### src/rtl/btn_led_ctrl.sv
// Multi-channel key-to-LED controller: per-channel sync + debounce + press detect,
// LED driven in follow / toggle / blink / off mode from a shared blink prescaler.

module btn_led_chan #(
    parameter int DEB_CYCLES  = 10000,
    parameter int KEY_ACT_LOW = 1,
    parameter int LED_ACT_LOW = 0
) (
    input  logic       clk,
    input  logic       rst_n,
    input  logic       key,
    input  logic [1:0] mode,
    input  logic       phase,
    output logic       led,
    output logic       key_state,
    output logic       key_press
);
    localparam int CW = $clog2(DEB_CYCLES + 1);
    localparam logic [CW-1:0] CNT_MAX = CW'(DEB_CYCLES - 1);
    localparam logic KEY_IDLE = 1'(KEY_ACT_LOW);
    localparam logic LED_INV  = 1'(LED_ACT_LOW);

    logic [1:0]    sync;
    logic          pressed;
    logic [CW-1:0] cnt;
    logic          tgl;
    logic          led_on;

    // sync flops idle at the released pin level so reset never looks like a press
    always_ff @(posedge clk or negedge rst_n) begin
        if (!rst_n) sync <= {2{KEY_IDLE}};
        else        sync <= {sync[0], key};
    end

    assign pressed = sync[1] ^ KEY_IDLE;

    always_ff @(posedge clk or negedge rst_n) begin
        if (!rst_n) begin
            cnt       <= '0;
            key_state <= 1'b0;
            key_press <= 1'b0;
            tgl       <= 1'b0;
        end else begin
            key_press <= 1'b0;
            if (pressed == key_state) begin
                cnt <= '0;
            end else if (cnt == CNT_MAX) begin
                cnt       <= '0;
                key_state <= pressed;
                // tgl flips on the same edge as the press pulse, so the LED follows one clock later
                if (pressed) begin
                    key_press <= 1'b1;
                    if (mode == 2'b01 || mode == 2'b10) tgl <= ~tgl;
                end
            end else begin
                cnt <= cnt + 1'b1;
            end
        end
    end

    always_comb begin
        led_on = 1'b0;
        case (mode)
            2'b00:   led_on = key_state;
            2'b01:   led_on = tgl;
            2'b10:   led_on = tgl & phase;
            default: led_on = 1'b0;
        endcase
    end

    always_ff @(posedge clk or negedge rst_n) begin
        if (!rst_n) led <= LED_INV;
        else        led <= led_on ^ LED_INV;
    end
endmodule

module btn_led_ctrl #(
    parameter int N_CH        = 2,
    parameter int DEB_CYCLES  = 10000,
    parameter int BLINK_HALF  = 25000,
    parameter int KEY_ACT_LOW = 1,
    parameter int LED_ACT_LOW = 0
) (
    input  logic            F_CLK,
    input  logic            F_RST_N,
    input  logic [N_CH:1]   F_KEY,
    input  logic [2*N_CH:1] MODE,
    output logic [N_CH:1]   F_LED,
    output logic [N_CH:1]   KEY_STATE,
    output logic [N_CH:1]   KEY_PRESS
);
    localparam int PW = (BLINK_HALF > 1) ? $clog2(BLINK_HALF) : 1;
    localparam logic [PW-1:0] PRE_MAX = PW'(BLINK_HALF - 1);

    logic [PW-1:0] pre;
    logic          phase;

    // shared free-running blink timebase; phase inverts on every prescaler wrap
    always_ff @(posedge F_CLK or negedge F_RST_N) begin
        if (!F_RST_N) begin
            pre   <= '0;
            phase <= 1'b0;
        end else if (pre == PRE_MAX) begin
            pre   <= '0;
            phase <= ~phase;
        end else begin
            pre <= pre + 1'b1;
        end
    end

    for (genvar g = 1; g <= N_CH; g++) begin : g_ch
        btn_led_chan #(
            .DEB_CYCLES (DEB_CYCLES),
            .KEY_ACT_LOW(KEY_ACT_LOW),
            .LED_ACT_LOW(LED_ACT_LOW)
        ) u_ch (
            .clk      (F_CLK),
            .rst_n    (F_RST_N),
            .key      (F_KEY[g]),
            .mode     (MODE[2*g -: 2]),
            .phase    (phase),
            .led      (F_LED[g]),
            .key_state(KEY_STATE[g]),
            .key_press(KEY_PRESS[g])
        );
    end
endmodule

### config.mk
export PLATFORM = ihp-sg13g2
export DESIGN_NAME = btn_led_ctrl
export DESIGN_NICKNAME = d
export VERILOG_FILES = /design/src/rtl/btn_led_ctrl.sv
export SDC_FILE = /design/constraint.sdc
export NUM_CORES = 1
export LEC_CHECK = 0
export ABC_AREA = 1
export BUFFER_PORTS_ARGS = -buffer_cell sg13g2_buf_2
export CAP_MARGIN = 0
export CORE_MARGIN = 20
export CORE_UTILIZATION = 50
export CTS_CLUSTER_DIAMETER = 80
export DETAILED_ROUTE_END_ITERATION = 8
export HOLD_SLACK_MARGIN = 0.06
export PLACE_DENSITY_LB_ADDON = 0.12
export SYNTH_ARGS = -nofsm -noshare
export SYNTH_HDL_FRONTEND = slang
export SYNTH_SLANG_ARGS = --single-unit
### constraint.sdc
create_clock -name F_CLK -period 2.64 [get_ports F_CLK]
set_input_delay 0.264 -clock F_CLK [delete_from_list [all_inputs] [get_ports F_CLK]]
set_output_delay 0.264 -clock F_CLK [all_outputs]
set_load 0.005 [all_outputs]
==> impl_metrics.env <==
export IMPL_place_gp_congestion=0.472
export IMPL_grt_pass1_wl_um=9240
export IMPL_muxShareOfSynthArea=0
export IMPL_num_io_pins=14
export IMPL_drt_iter0_drc=53
export IMPL_ant_nets=0
export IMPL_synth_comb_area_leader="simple AND/OR/NAND/NOR gates"
export IMPL_first_pass_iters=3
export IMPL_wl_per_cell_um=19.1
export IMPL_synth_commonest_cells="56 x dfrbpq_1, 39 x nor2_1, 37 x inv_1"
export IMPL_path_cells="nand2_2 > nor3_2 > nand4_1 > nor3_2 > nand3_1 > nor3_2 > nand2_2 > nand2b_2 > nor2b_2"
export IMPL_clk_pin_slew_worst_paths_ns=0.05
export IMPL_crit_top_cell="nor3_2"
export IMPL_ys_warn_count=1
export IMPL_ir_drop_uv=1910
export IMPL_post_route_drc_count=0
export IMPL_setup_violations=0
export IMPL_dieWidth_um=135
export IMPL_total_power_mw=1.47
export IMPL_yosysMostFrequentCell="dfrbpq_1"
export IMPL_hold_viol_final=0
export IMPL_final_setup_skew_ns=0.00251
export IMPL_syn_avg_cell_area_um2=17.5
export IMPL_cp_data_arrival_time_ns=1.66
export IMPL_status="complete, no violations"
export IMPL_initial_core_util=0.524
export IMPL_die_h_um=135
export IMPL_seq_area_frac_synth=0.613
export IMPL_finalInstanceArea_um2=4750
export IMPL_dp_cells=273
export IMPL_pwr_share_comb=0.022
export IMPL_slew_violations=0
export IMPL_routed_wl_um=5380
export IMPL_max_slew_margin=0.904
export IMPL_vias_per_cell=5.73
export IMPL_ys_top_cells_by_area="dfrbpq_1 61%, nor2_1 6.3%, nor3_1 6.1%, inv_1 4.5%, nand2_1 3.2%"
export IMPL_pwr_share_seq=0.783
export IMPL_numPortBuffers=13
export IMPL_critPathMaxFanout=4
export IMPL_overflow=0
export IMPL_cts_max_path_buffers=2
export IMPL_die_area_um2=18100
export IMPL_fin_crit_ns=1.55
export IMPL_power_switching_mw=0.184
export IMPL_pre_cts_ws_ns=1.10
export IMPL_first_global_vias=1706
export IMPL_numCtsBuffers=9
export IMPL_clockPowerShare=0.195
export IMPL_num_rows=24
export IMPL_cts_htree_levels=3
export IMPL_period_share=0.587
export IMPL_nWellTaps=0
export IMPL_antenna_found_initial=0
export IMPL_critical_path_max_stage_delay_ns=0.23
export IMPL_ys_dominant_reg_cell="dfrbpq_1"
export IMPL_internal_power_mw=1.28
export IMPL_antenna_cells=0
export IMPL_cts_repair_resized=0
export IMPL_worstSetupPathType="flop to flop"
export IMPL_power_density_nw_per_um2=308
export IMPL_hp_class="primary input to flop"
export IMPL_clock_latency_ns=0.23
export IMPL_final_nets=292
export IMPL_via_count=1616
export IMPL_dp_hpwl_um=4140
export IMPL_tightest_slew_ns=0.241
export IMPL_syn2layout_area_growth_pct=6.20
export IMPL_endpoint_kind="flop"
export IMPL_synth_nets=264
export IMPL_cts_tree="done"
export IMPL_synth_simple_gate_area_frac=0.268
export IMPL_hold_buffers=0
export IMPL_p_sw_frac=0.125
export IMPL_setup_ws_ns=1.09
export IMPL_cts_root_buf="buf_4"
export IMPL_max_freq_mhz=645
export IMPL_worst_path_max_delay_cell="dfrbpq_1"
export IMPL_final_cells=282
export IMPL_drive_above_1_share=0.124
export IMPL_grt_usage=0.0459
export IMPL_cts_sinks=56
export IMPL_synth_cell_types=23
export IMPL_core_um2=8530
export IMPL_drv_fanout=0
export IMPL_crit_path_start_kind="flop"
export IMPL_post_synth_instance_area_um2=4480
export IMPL_synth_cells=256
export IMPL_maxCapViolCount=0
export IMPL_rsz0062_at_grt="false"
export IMPL_p_leak_nw=258
export IMPL_synth_top_area_frac=0.613
export IMPL_synth_compound_area_frac=0.0227
export IMPL_yosys_area_share_xor_xnor=0.0422
export IMPL_post_cts_repair_setup_buffers=0
export IMPL_yosysTopAreaCell="dfrbpq_1"
export IMPL_grt_max_degree=9
export IMPL_timing_setup_tns_ns=0
export IMPL_synth_seq_cells=56
export IMPL_dpl_cell_area_um2=4620
export IMPL_crit_required_ns=2.75
==> metal layers <==
layer / vias up / track usage / part of all wire / wire [µm]
Metal1: 919 / - / - / -
Metal2: 689 / 0.107 / 0.54 / 2880
Metal3: 8 / 0.0793 / 0.46 / 2460
Metal4: 0 / 0 / 0.0074 / 40
Metal5: - / 0 / 0 / 0
==> sequential cells by signal, summed over array words and instances (netlist names) <==
signal and cells:
g_ch.u_ch.key_press 2, g_ch.u_ch.cnt 28, g_ch.u_ch.tgl 2, g_ch.u_ch.sync 4
phase 1, g_ch.u_ch.led 2, g_ch.u_ch.key_state 2, pre 15
==> worst max-delay path: cells and delay by family, from the launching register on <==
kind             cells  cell delay, ns
AND/OR/NAND/NOR      9            1.20
flip-flops           1            0.23
==> stage by stage <==
stage	hold slack, ns	utilization
after floorplan	0.184	-
after global placement	0.185	0.542
final	0.135	0.557
after CTS	0.125	0.557
after detailed placement	0.186	0.542
after global routing	0.108	0.557
==> final cells by class <==
| class | count | area [µm²] |
|---|---|---|
| inverter | 37 | 201 |
| clock buffer | 9 | 131 |
| multi-input combinational | 157 | 1490 |
| timing repair buffer | 23 | 191 |
| fill | 457 | 3780 |
| sequential | 56 | 2740 |
==> final timing paths <==
check	start	cells past startpoint	to	slack [ns]
worst min-delay path	F_KEY[2]	2	g_ch[2].u_ch.sync[0]	0.13
worst max-delay path	pre[0]	9	pre[14]	1.09
worst min register to register	g_ch[2].u_ch.sync[0]	0	g_ch[2].u_ch.sync[1]	0.20
max in group asynchronous	F_RST_N	4	g_ch[1].u_ch.cnt[9]	1.75
min in group asynchronous	F_RST_N	1	pre[13]	0.23
worst max register to register	pre[0]	9	pre[14]	1.09
==> logic make-up (layout without fill, tap and decap cells) <==
logic type | count (synthesis) | after routing
simple gates | 134 | 134
buf+inv | 43 | 69
xor+xnor | 13 | 13
flops | 56 | 56
compound gates | 10 | 10
==> cells in the final DEF (no fill, tap or decap), drive strengths merged <==
cell type | synthesis | routed
a21o | 3 | 3
a21oi | 2 | 2
and2 | 6 | 6
and3 | 1 | 1
buf | 6 | 32
dfrbpq | 56 | 56
inv | 37 | 37
nand2 | 23 | 23
nand2b | 5 | 5
nand3 | 8 | 8
nand4 | 3 | 3
nor2 | 39 | 39
nor2b | 8 | 8
nor3 | 35 | 35
nor4 | 6 | 6
o21ai | 5 | 5
xnor2 | 5 | 5
xor2 | 8 | 8
==> power groups by stage <==
stage	Combinational, mW	Clock (mW)	Sequential, mW
2_1_floorplan	0.0119	0	1.16
3_5_place_dp	0.0322	0	1.16
3_3_place_gp	0.0319	0	1.16
5_1_grt	0.0365	0.329	1.15
4_1_cts	0.0324	0.300	1.15
6_report	0.0316	0.286	1.15
Power figures use the tool's default switching activity.
